--- src/rtl/vga_pkg.sv ---
// Shared VGA timing constants (640x480@60 defaults) and a counter-width helper.
package vga_pkg;

   localparam int H_VISIBLE_D = 640;
   localparam int H_FRONT_D   = 16;
   localparam int H_SYNC_D    = 96;
   localparam int H_BACK_D    = 48;
   localparam int V_VISIBLE_D = 480;
   localparam int V_FRONT_D   = 10;
   localparam int V_SYNC_D    = 2;
   localparam int V_BACK_D    = 33;

   localparam int H_TOTAL_D = H_VISIBLE_D + H_FRONT_D + H_SYNC_D + H_BACK_D;
   localparam int V_TOTAL_D = V_VISIBLE_D + V_FRONT_D + V_SYNC_D + V_BACK_D;

   // Smallest width that can represent max_value.
   function automatic int min_width(input int max_value);
      int w;
      w = 1;
      while ((1 << w) <= max_value) w++;
      return w;
   endfunction

   localparam int COORD_W_D = min_width(((H_TOTAL_D > V_TOTAL_D) ? H_TOTAL_D : V_TOTAL_D) - 1);

endpackage

--- src/rtl/vga_axis_counter.sv ---
// One raster axis: wrapping position counter plus decodes of the value it will hold next.
module vga_axis_counter
   import vga_pkg::*;
#(
   parameter int VISIBLE = H_VISIBLE_D,
   parameter int FRONT   = H_FRONT_D,
   parameter int SYNC    = H_SYNC_D,
   parameter int BACK    = H_BACK_D,
   parameter bit POL     = 1'b0,
   parameter int W       = COORD_W_D
) (
   input  logic         clk,
   input  logic         rst,
   input  logic         advance,
   output logic [W-1:0] count,
   output logic         wrap,
   output logic         next_visible,
   output logic         next_sync
);

   localparam int TOTAL = VISIBLE + FRONT + SYNC + BACK;
   localparam logic [W-1:0] LAST     = W'(TOTAL - 1);
   localparam logic [W-1:0] VIS_END  = W'(VISIBLE);
   localparam logic [W-1:0] SYNC_BEG = W'(VISIBLE + FRONT);
   localparam logic [W-1:0] SYNC_END = W'(VISIBLE + FRONT + SYNC);

   logic [W-1:0] count_reg;
   logic [W-1:0] count_next;

   assign wrap = (count_reg == LAST);

   always_comb begin
      count_next = count_reg;
      if (advance) begin
         count_next = wrap ? '0 : count_reg + 1'b1;
      end
   end

   // Reset parks on the last position so the first advance lands on 0.
   always_ff @(posedge clk) begin
      if (rst) begin
         count_reg <= LAST;
      end else begin
         count_reg <= count_next;
      end
   end

   assign count        = count_reg;
   assign next_visible = (count_next < VIS_END);
   assign next_sync    = ((count_next >= SYNC_BEG) && (count_next < SYNC_END)) ? POL : ~POL;

endmodule

--- src/rtl/vga_timing.sv ---
// VGA raster timing generator with pixel-clock enable.
// Optional scanline compare (line_cmp/line_match) when VGA_TIMING_LINE_CMP_EN is defined.
module vga_timing
   import vga_pkg::*;
#(
   parameter int H_VISIBLE = H_VISIBLE_D,
   parameter int H_FRONT   = H_FRONT_D,
   parameter int H_SYNC    = H_SYNC_D,
   parameter int H_BACK    = H_BACK_D,
   parameter int V_VISIBLE = V_VISIBLE_D,
   parameter int V_FRONT   = V_FRONT_D,
   parameter int V_SYNC    = V_SYNC_D,
   parameter int V_BACK    = V_BACK_D,
   parameter bit HSYNC_POL = 1'b0,
   parameter bit VSYNC_POL = 1'b0,
   parameter int COORD_W   = COORD_W_D
) (
   input  logic               clk,
   input  logic               rst,
   input  logic               pix_en,
`ifdef VGA_TIMING_LINE_CMP_EN
   input  logic [COORD_W-1:0] line_cmp,
   output logic               line_match,
`endif
   output logic               hsync,
   output logic               vsync,
   output logic               de,
   output logic [COORD_W-1:0] x_pos,
   output logic [COORD_W-1:0] y_pos,
   output logic               line_start,
   output logic               frame_start
);

   logic h_wrap, h_next_vis, h_next_sync;
   logic v_wrap, v_next_vis, v_next_sync;
   logic v_advance;

   logic de_reg;
   logic hsync_reg;
   logic vsync_reg;
   logic line_start_reg;
   logic frame_start_reg;

   assign v_advance = pix_en & h_wrap;

   vga_axis_counter #(
      .VISIBLE (H_VISIBLE),
      .FRONT   (H_FRONT),
      .SYNC    (H_SYNC),
      .BACK    (H_BACK),
      .POL     (HSYNC_POL),
      .W       (COORD_W)
   ) h_axis (
      .clk          (clk),
      .rst          (rst),
      .advance      (pix_en),
      .count        (x_pos),
      .wrap         (h_wrap),
      .next_visible (h_next_vis),
      .next_sync    (h_next_sync)
   );

   vga_axis_counter #(
      .VISIBLE (V_VISIBLE),
      .FRONT   (V_FRONT),
      .SYNC    (V_SYNC),
      .BACK    (V_BACK),
      .POL     (VSYNC_POL),
      .W       (COORD_W)
   ) v_axis (
      .clk          (clk),
      .rst          (rst),
      .advance      (v_advance),
      .count        (y_pos),
      .wrap         (v_wrap),
      .next_visible (v_next_vis),
      .next_sync    (v_next_sync)
   );

   // Decodes come from next counter values, so they line up with x_pos/y_pos
   // and simply hold when pix_en is low.
   always_ff @(posedge clk) begin
      if (rst) begin
         de_reg          <= 1'b0;
         hsync_reg       <= ~HSYNC_POL;
         vsync_reg       <= ~VSYNC_POL;
         line_start_reg  <= 1'b0;
         frame_start_reg <= 1'b0;
      end else begin
         de_reg          <= h_next_vis & v_next_vis;
         hsync_reg       <= h_next_sync;
         vsync_reg       <= v_next_sync;
         line_start_reg  <= pix_en & h_wrap;
         frame_start_reg <= pix_en & h_wrap & v_wrap;
      end
   end

   assign de          = de_reg;
   assign hsync       = hsync_reg;
   assign vsync       = vsync_reg;
   assign line_start  = line_start_reg;
   assign frame_start = frame_start_reg;

`ifdef VGA_TIMING_LINE_CMP_EN
   logic [COORD_W-1:0] y_new;
   logic               line_match_reg;

   // y_new never exceeds V_TOTAL-1, so out-of-range compare values cannot hit.
   assign y_new = v_wrap ? '0 : y_pos + 1'b1;

   always_ff @(posedge clk) begin
      if (rst) begin
         line_match_reg <= 1'b0;
      end else begin
         line_match_reg <= pix_en & h_wrap & (y_new == line_cmp);
      end
   end

   assign line_match = line_match_reg;
`endif

endmodule

--- config.mk ---
export PLATFORM = ihp-sg13g2
export DESIGN_NAME = vga_timing
export DESIGN_NICKNAME = d
export VERILOG_FILES = /design/src/rtl/vga_pkg.sv /design/src/rtl/vga_axis_counter.sv /design/src/rtl/vga_timing.sv
export SDC_FILE = /design/constraint.sdc
export NUM_CORES = 1
export LEC_CHECK = 0
export ABC_AREA = 1
export ABC_CLOCK_PERIOD_IN_PS = 3580
export CORE_ASPECT_RATIO = 0.75
export CORE_MARGIN = 35
export CORE_UTILIZATION = 45
export DETAILED_ROUTE_END_ITERATION = 8
export DONT_BUFFER_PORTS = 1
export PLACE_DENSITY = 0.63
export SYNTH_ARGS = -nofsm -noshare
export SYNTH_HDL_FRONTEND = slang
export SYNTH_SLANG_ARGS = --single-unit
export TNS_END_PERCENT = 20
--- constraint.sdc ---
create_clock -name clk -period 3.58 [get_ports clk]
set_input_delay 0.358 -clock clk [delete_from_list [all_inputs] [get_ports clk]]
set_output_delay 0.358 -clock clk [all_outputs]
set_load 0.02 [all_outputs]
---- Word level (Yosys, flattened, before mapping) ----
Index checks and enable logic that the tools add are counted.
storage, ports and cells
  register bits after elaboration ......... 25
  output and inout port bits .............. 25
operators by class
  reduce and logical (&&, ||, !) cells .... 2
  order comparisons ....................... 6
  muxes and demuxes ....................... 6
  eq/ne operators ......................... 2
  add/sub/neg operators ................... 2
  bitwise logic cells ..................... 3
operator list
  kind                     number
  $mux W10                 4
  $add A10 B1 Y10 const B  2
  $eq A10 B10 Y1 const B   2
  $lt A10 B10 Y1 const B   2
  $lt A10 B9 Y1 const B    2
  $ge A10 B10 Y1 const B   1
  $ge A10 B9 Y1 const B    1
  $and A1 B1 Y1            3
  $logic_and A1 B1 Y1      2
  $mux W1                  2

---- Depth between registers and ports, before layout ----
Gate-level depths: netlist (run 1).
  depth after elaboration ................. 6
  gate-level depth with buffers ........... 12
  gate-level depth less buffers ........... 12

---- By module ----
From an unflattened synthesis (run 1), not the netlist that was laid out.
unflattened totals
  cells, all modules ...................... 162
  area, all modules ....................... 2,393.2 µm²
modules (own cells, without submodules)
  module                      area each (µm²)  cells each  instances  seq. area each (µm²)
  vga_axis_counter at v_axis  1,039.6          73          1          489.9
  vga_axis_counter at h_axis  1,017.9          73          1          489.9
  vga_timing                  335.7            16          1          244.9

---- Worst setup path before layout (run 1) ----
OpenSTA, ideal clock, no wires.
  path type ............................... input port to flip-flop
  start ................................... input port pix_en
  end ..................................... register vsync_reg, in the netlist vsync
  stages on the path ...................... 9
  path slack .............................. 2.234 ns
  arrival time ............................ 1.223 ns
  setup time .............................. 0.123 ns
  path through ............................ nand3_1 > nor3_2 > nand4_1 > nor3_1 > nand3_1 > nand2_2 > nand2_2 > nor3_1 > nand2_1
between the ends
  word-level cells in the longest chain between the ends .. 5
ends and longest elaborated chain
  what                                                   RTL line                text
  from (decl)                                            vga_timing.sv:20        input logic pix_en,
  $and A1 B1 Y1 (*)                                      vga_timing.sv:44        assign v_advance = pix_en & h_wrap;
  $mux W10 (*)                                           vga_axis_counter.sv:34  if (advance) begin
  $ge A10 B9 Y1 / $lt A10 B9 Y1 (equally long branches)  vga_axis_counter.sv:50  assign next_sync = ((count_next >= SYNC_BEG) && (count_next < SYNC_END)) ? POL : ~POL;
  $logic_and A1 B1 Y1 (*)                                vga_axis_counter.sv:50
  $mux W1 (*)                                            vga_axis_counter.sv:50
  to (signal assigned)                                   vga_timing.sv:86        vsync_reg <= ~VSYNC_POL;
  to (signal assigned)                                   vga_timing.sv:92        vsync_reg <= v_next_sync;
  to (decl)                                              vga_timing.sv:40        logic vsync_reg;
Mark *: on every way between the ends. The rest lies on a longest branch, timed or not.
A chain may end at the register's enable or synchronous reset.

---- Final worst setup path (run 1) ----
  start ................................... register h_axis.count_reg[0], in the netlist h_axis.count[0]
  end ..................................... register hsync_reg, in the netlist hsync
between the ends
  word-level cells in the longest chain between the ends .. 6
ends and longest elaborated chain
  what                                                      RTL line                                        text
  from (decl)                                               vga_axis_counter.sv:27                          logic [W-1:0] count_reg;
  from (signal assigned)                                    vga_axis_counter.sv:44                          count_reg <= count_next;
  $add A10 B1 Y10 / $eq A10 B10 Y1 (equally long branches)  vga_axis_counter.sv:35, vga_axis_counter.sv:30
  $mux W10                                                  vga_axis_counter.sv:35                          count_next = wrap ? '0 : count_reg + 1'b1;
  $mux W10 (*)                                              vga_axis_counter.sv:34
  $ge A10 B10 Y1 / $lt A10 B10 Y1 (equally long branches)   vga_axis_counter.sv:50
  $logic_and A1 B1 Y1 (*)                                   vga_axis_counter.sv:50
  $mux W1 (*)                                               vga_axis_counter.sv:50
  to (signal assigned)                                      vga_timing.sv:85                                hsync_reg <= ~HSYNC_POL;
  to (signal assigned)                                      vga_timing.sv:91                                hsync_reg <= h_next_sync;
  to (decl)                                                 vga_timing.sv:39                                logic hsync_reg;
Marked as above.

==> impl_metrics.ini, run 1 <==
[sta]
max-slew-margin-rel_pct = 89.5
final.min_clock_period_ps = 1580
finalCritPeriodShare_pct = 44.0
final_max_slew_viol_count = 0
drv_fanout = 0
whs_ps = 216
fmax_ghz = 0.635
fin_ws_ps = 2000
worstMarginPinSlew_ps = 264
grt_setup_unrepaired = no
setup_tns_ps = 0
final-hold-violation-count = 0
setup_viol = 0
fin_skew_ps = 3.52

[cells_and_area]
nNetsFinal = 191
regArea_sq_um = 1220
stdcell_area_sq_um = 2640
diodes = 0
drive_gt1_share_pct = 13.8
fillCellCount = 283
syn2layout_area_growth_pct = 11.0
multi_input_area_sq_um = 1010

[critical_path]
crit_cells = 8
max_stage_delay_ps = 280
cp.buffers_inverters = 0
critPathKind = register to register
crit_slowest_cell = dfrbpq_1
ff2ff_setup_slack_ps = 2000
reg2reg_depth = 8
cp_data_required_time_ps = 3650
crit_chain = nand2_2 -> nor3_2 -> nand3_1 -> nor3_2 -> nand3_1 -> a21oi_2 -> nand3_1 -> nand3b_1
cp-endpoint = hsync
worstPathArrival_ps = 1650
startpoint_type = register
r2r-end = hsync
critical_path.most_common_cell = nand3_1
r2r_start = h_axis.count[0]
worst_path_dominant_cell_family = simple AND/OR/NAND/NOR gates
crit_fanout = 4
end_kind = register
crit_start = h_axis.count[0]

[synth]
ys_seq_elements = 25
synth_ff_type = dfrbpq_1
yosys_warnings = 1
yosysSeqAreaShare_pct = 51.4
synth_area_per_cell_sq_um = 15.2
yosysTopAreaCell = dfrbpq_1
synthDistinctLibCells = 26
synth_area_sq_um = 2380
netlist_instances = 157
synthTopCellsByCount = dfrbpq_1 (25), nand2_1 (22), nor2_1 (20)
synthTopCellsByArea = dfrbpq_1 (51%), nand2_1 (6.7%), nand3_1 (6.1%), nor2_1 (6.1%), inv_1 (4.1%)
synth_top_area_share_pct = 51.4
synth.most_common_cell = dfrbpq_1

[global_route]
grt_overflow = 0
grt_pass1_wl_um = 7010
grt_usage_pct = 3.07
antenna_found_initial = 0
grt_max_degree = 11
grt_pass1_vias = 1083

[clock_tree]
ctsResizeCount = 0
cts.clk_slew.worst_paths_ps = 50
clk_latency_ps = 190
post-cts-setup-buffers = 0
cts_buffer_depth = 2
clkSinkCount = 25
root_buffer = buf_4
htree_levels = 2
numCtsBuffers = 5
ctsHoldBuffers = 0
cts_tree = built

[route]
drt_iter0_markers = 61
firstDrtPassIters = 4
drc = 0
metal4_length_um = 39
drtAntennaViolNets = 0
wl_per_cell_um = 23.8
via_count = 1017
wl_metal3_um = 2150
viasPerCell = 5.38
totalWireLength_um = 4500
wl_metal2_um = 2310

[place]
place_area_sq_um = 2550
finalWeightedCongestion = 0.485
place_hpwl_um = 3800
place_ws_ps = 1970
io_buffers = 0

[die]
initial_core_util_pct = 50.3
die-area_sq_um = 20500
die_y_um = 133
die_x_um = 154
ioPinCount = 28
well_tap_count = 0
core_sq_um = 4740
rows = 15

[pwr]
p_leak_nw = 137
ir_worst_vdd_mv = 1.28
p_per_area_nw_per_um2 = 227
total_power_uw = 600

[hold_path]
min_path_type = input pin to register

[run_status]
outcome = finished clean

[run]
max-cap-violations = 0
## worst reg2reg max path: cells and delay by family, from the launching register on
kind	cells	stage delay, ps
AOI/OAI and AO/OA	1	100
and+or+nand+nor	7	1070
DFF	1	280
## layer usage
layer / global-route usage [%] / part of all wire [%]
Metal4: 0 / 0.87
Metal2: 6.77 / 51
Metal5: 0 / 0
Metal3: 5.60 / 48
## worst min path at each step
stage | from | end | slack, ps | cells after the start
floorplan | v_axis.count[0] | v_axis.count[0] | 380 | 2
global placement | h_axis.count[1] | h_axis.count[1] | 420 | 2
detailed placement | h_axis.count[2] | h_axis.count[2] | 420 | 2
CTS | rst | h_axis.count[7] | 210 | 1
global route | rst | h_axis.count[7] | 200 | 1
finish | rst | h_axis.count[7] | 220 | 1
## kinds of logic (layout without fill, tap and decap cells)
| kind of cell | Yosys count | after routing | synth area share (%) |
|---|---|---|---|
| xor+xnor | 5 | 5 | 3.05 |
| other cells | 1 | 25 | 0.305 |
| flops | 25 | 25 | 51.4 |
| buf+inv | 23 | 31 | 5.72 |
| simple gates | 87 | 87 | 33.0 |
| compound gates | 16 | 16 | 6.48 |
## layout make-up
| class | instances | area share [%] |
|---|---|---|
| sequential | 25 | 46.4 |
| multi-input combinational | 108 | 38.3 |
| tie | 25 | 6.87 |
| inverter | 21 | 4.53 |
| clock buffer | 5 | 2.75 |
| clock inverter | 3 | 0.618 |
| timing repair buffer | 2 | 0.549 |
## stage by stage
stage | utilization, % | std cells
2_1_floorplan | - | 181
4_1_cts | 55.8 | 189
6_report | 55.8 | 189
3_3_place_gp | 53.9 | 181
5_1_grt | 55.8 | 189
3_5_place_dp | 53.9 | 181
## cell usage in the layout, fill, tap and decap left out, drive strengths merged
cell type   n
a21o        1
a21oi       6
and2        1
buf         7
dfrbpq     25
inv        24
nand2      27
nand2b      3
nand3      16
nand3b      1
nand4       2
nor2       25
nor2b       3
nor3        8
nor4        1
o21ai       9
tiehi      25
xnor2       5
## where the power goes
group / switching (mW) / internal (mW) / total, mW
Combinational: 0.0460 / 0.0257 / 0.0717
Clock: 0.0591 / 0.0541 / 0.113
Sequential: 0.0259 / 0.389 / 0.415
Total: 0.131 / 0.469 / 0.600
(Power assumes the default switching activity.)
==> run 2: changes to the inputs <==
--- a/config.mk
+++ b/config.mk
@@ -6,7 +6,7 @@
 export NUM_CORES = 1
 export LEC_CHECK = 0
 export ABC_AREA = 1
-export ABC_CLOCK_PERIOD_IN_PS = 3580
+export ABC_CLOCK_PERIOD_IN_PS = 1500
 export CORE_ASPECT_RATIO = 0.75
 export CORE_MARGIN = 35
 export CORE_UTILIZATION = 45
==> constraint.sdc (replaced) <==
create_clock -name clk -period 1.5 [get_ports clk]
set_input_delay 0.15 -clock clk [delete_from_list [all_inputs] [get_ports clk]]
set_output_delay 0.15 -clock clk [all_outputs]
set_load 0.02 [all_outputs]
==> run 2 against run 1 <==
Routed wire length up 6.0%. Power up 140%. Combinational power rose to 3.2 times the previous value. Via count up 9.4%. Worst hold slack worse by 210 ps. Largest cell class unchanged. Maximum frequency up 14%.
==> impl_metrics.ini, run 2 (same netlist as run 1, synthesis figures left out) <==
[sta]
drv_fanout = 0
final_max_slew_viol_count = 0
setup_tns_ps = 0
whs_ps = 10.5
fin_skew_ps = 8.66
grt_setup_unrepaired = no
fmax_ghz = 0.725
setup_viol = 0
final.min_clock_period_ps = 1380
final-hold-violation-count = 0
finalCritPeriodShare_pct = 91.9
worstMarginPinSlew_ps = 259
fin_ws_ps = 121
max-slew-margin-rel_pct = 89.7

[place]
finalWeightedCongestion = 0.488
place_hpwl_um = 4050
io_buffers = 0
place_ws_ps = 76.7

[die]
initial_core_util_pct = 50.3
rows = 15
die-area_sq_um = 20500
well_tap_count = 0
die_y_um = 133
ioPinCount = 28
core_sq_um = 4740
die_x_um = 154

[critical_path]
worstPathArrival_ps = 1460
crit_start = h_axis.count[0]
startpoint_type = register
crit_fanout = 4
end_kind = register
cp_data_required_time_ps = 1580
r2r_start = h_axis.count[0]
critPathKind = register to register

[route]
drc = 0
wl_metal2_um = 2350
totalWireLength_um = 4770
wl_per_cell_um = 22.6
metal4_length_um = 46
viasPerCell = 5.27
wl_metal3_um = 2370
via_count = 1113
firstDrtPassIters = 4
drt_iter0_markers = 33
drtAntennaViolNets = 0

[pwr]
p_leak_nw = 130
ir_worst_vdd_mv = 2.48
p_per_area_nw_per_um2 = 519

[global_route]
grt_pass1_vias = 1143
antenna_found_initial = 0
grt_max_degree = 11
grt_pass1_wl_um = 7310
grt_usage_pct = 3.19
grt_overflow = 0

[clock_tree]
numCtsBuffers = 5
cts_tree = built
cts.clk_slew.worst_paths_ps = 50
root_buffer = buf_4
cts_buffer_depth = 2
htree_levels = 2
clk_latency_ps = 200
clkSinkCount = 25

[cells_and_area]
final_cell_mix = tiehi (25), dfrbpq_1 (24), buf_1 (23)
nNetsFinal = 213
diodes = 0
drive_gt1_share_pct = 12.8
fillCellCount = 264
syn2layout_area_growth_pct = 18.1
mostFrequentLayoutCell = tiehi

[run_status]
outcome = finished clean

[run]
max-cap-violations = 0

[hold_path]
hp-start = rst
min_path_type = input pin to register
## run 2: per-layer routing
metal | GRT usage (%) | part of all wire (%) | vias up
Metal1 | - | - | 611
Metal2 | 6.92 | 49 | 488
Metal3 | 5.91 | 50 | 14
Metal4 | 0 | 0.96 | 0
Metal5 | 0 | 0 | -
## run 2: final timing paths
path	endpoint	depth (start not counted)	slack, ps
max	de	10	120
min	v_axis.count[7]	1	10
max reg2reg	de	10	120
min reg2reg	h_axis.count[0]	2	370
## run 2: cell type report
type / instances / area (sq um) / share of cell area [%]
clock inverter: 3 / 16.3 / 0.581
clock buffer: 5 / 72.6 / 2.58
multi-input combinational: 108 / 1010 / 36.0
timing repair buffer: 24 / 183 / 6.52
sequential: 25 / 1230 / 43.6
inverter: 21 / 120 / 4.26
tie: 25 / 181 / 6.45
## run 2: report_power, final
part | internal [mW] | switching [mW] | total (mW)
Combinational | 0.0760 | 0.153 | 0.229
Clock | 0.129 | 0.150 | 0.279
Sequential | 0.927 | 0.0237 | 0.951
Total | 1.13 | 0.327 | 1.46
## run 2: through the flow
| stage | instances | area, sq um | power [mW] | utilization [%] |
|---|---|---|---|---|
| 2_1_floorplan | 181 | 2550 | 1.13 | - |
| 3_3_place_gp | 199 | 2680 | 1.19 | 56.7 |
| 3_5_place_dp | 199 | 2680 | 1.19 | 56.7 |
| 4_1_cts | 207 | 2770 | 1.47 | 58.5 |
| 5_1_grt | 211 | 2810 | 1.53 | 59.4 |
| 6_report | 211 | 2810 | 1.46 | 59.4 |
## run 2: critical path, cell delays in order (launching register included)
cell and delay, ps:
dfrbpq_2 210, nand2_2 80, nor2_2 90, nand3_1 130, nor3_2 130, nand4_1 190, nor3_2 170, nand2_2 80
nand2b_2 40, nor2b_1 120, nor2_1 50
## run 2: timing repair
action | CTS | global route
setup buffers | 0 | 3
hold buffers | 0 | 1
gates resized for setup | 0 | 1
hold endpoints to repair | 0 | 4
setup endpoints to repair | 0 | 3
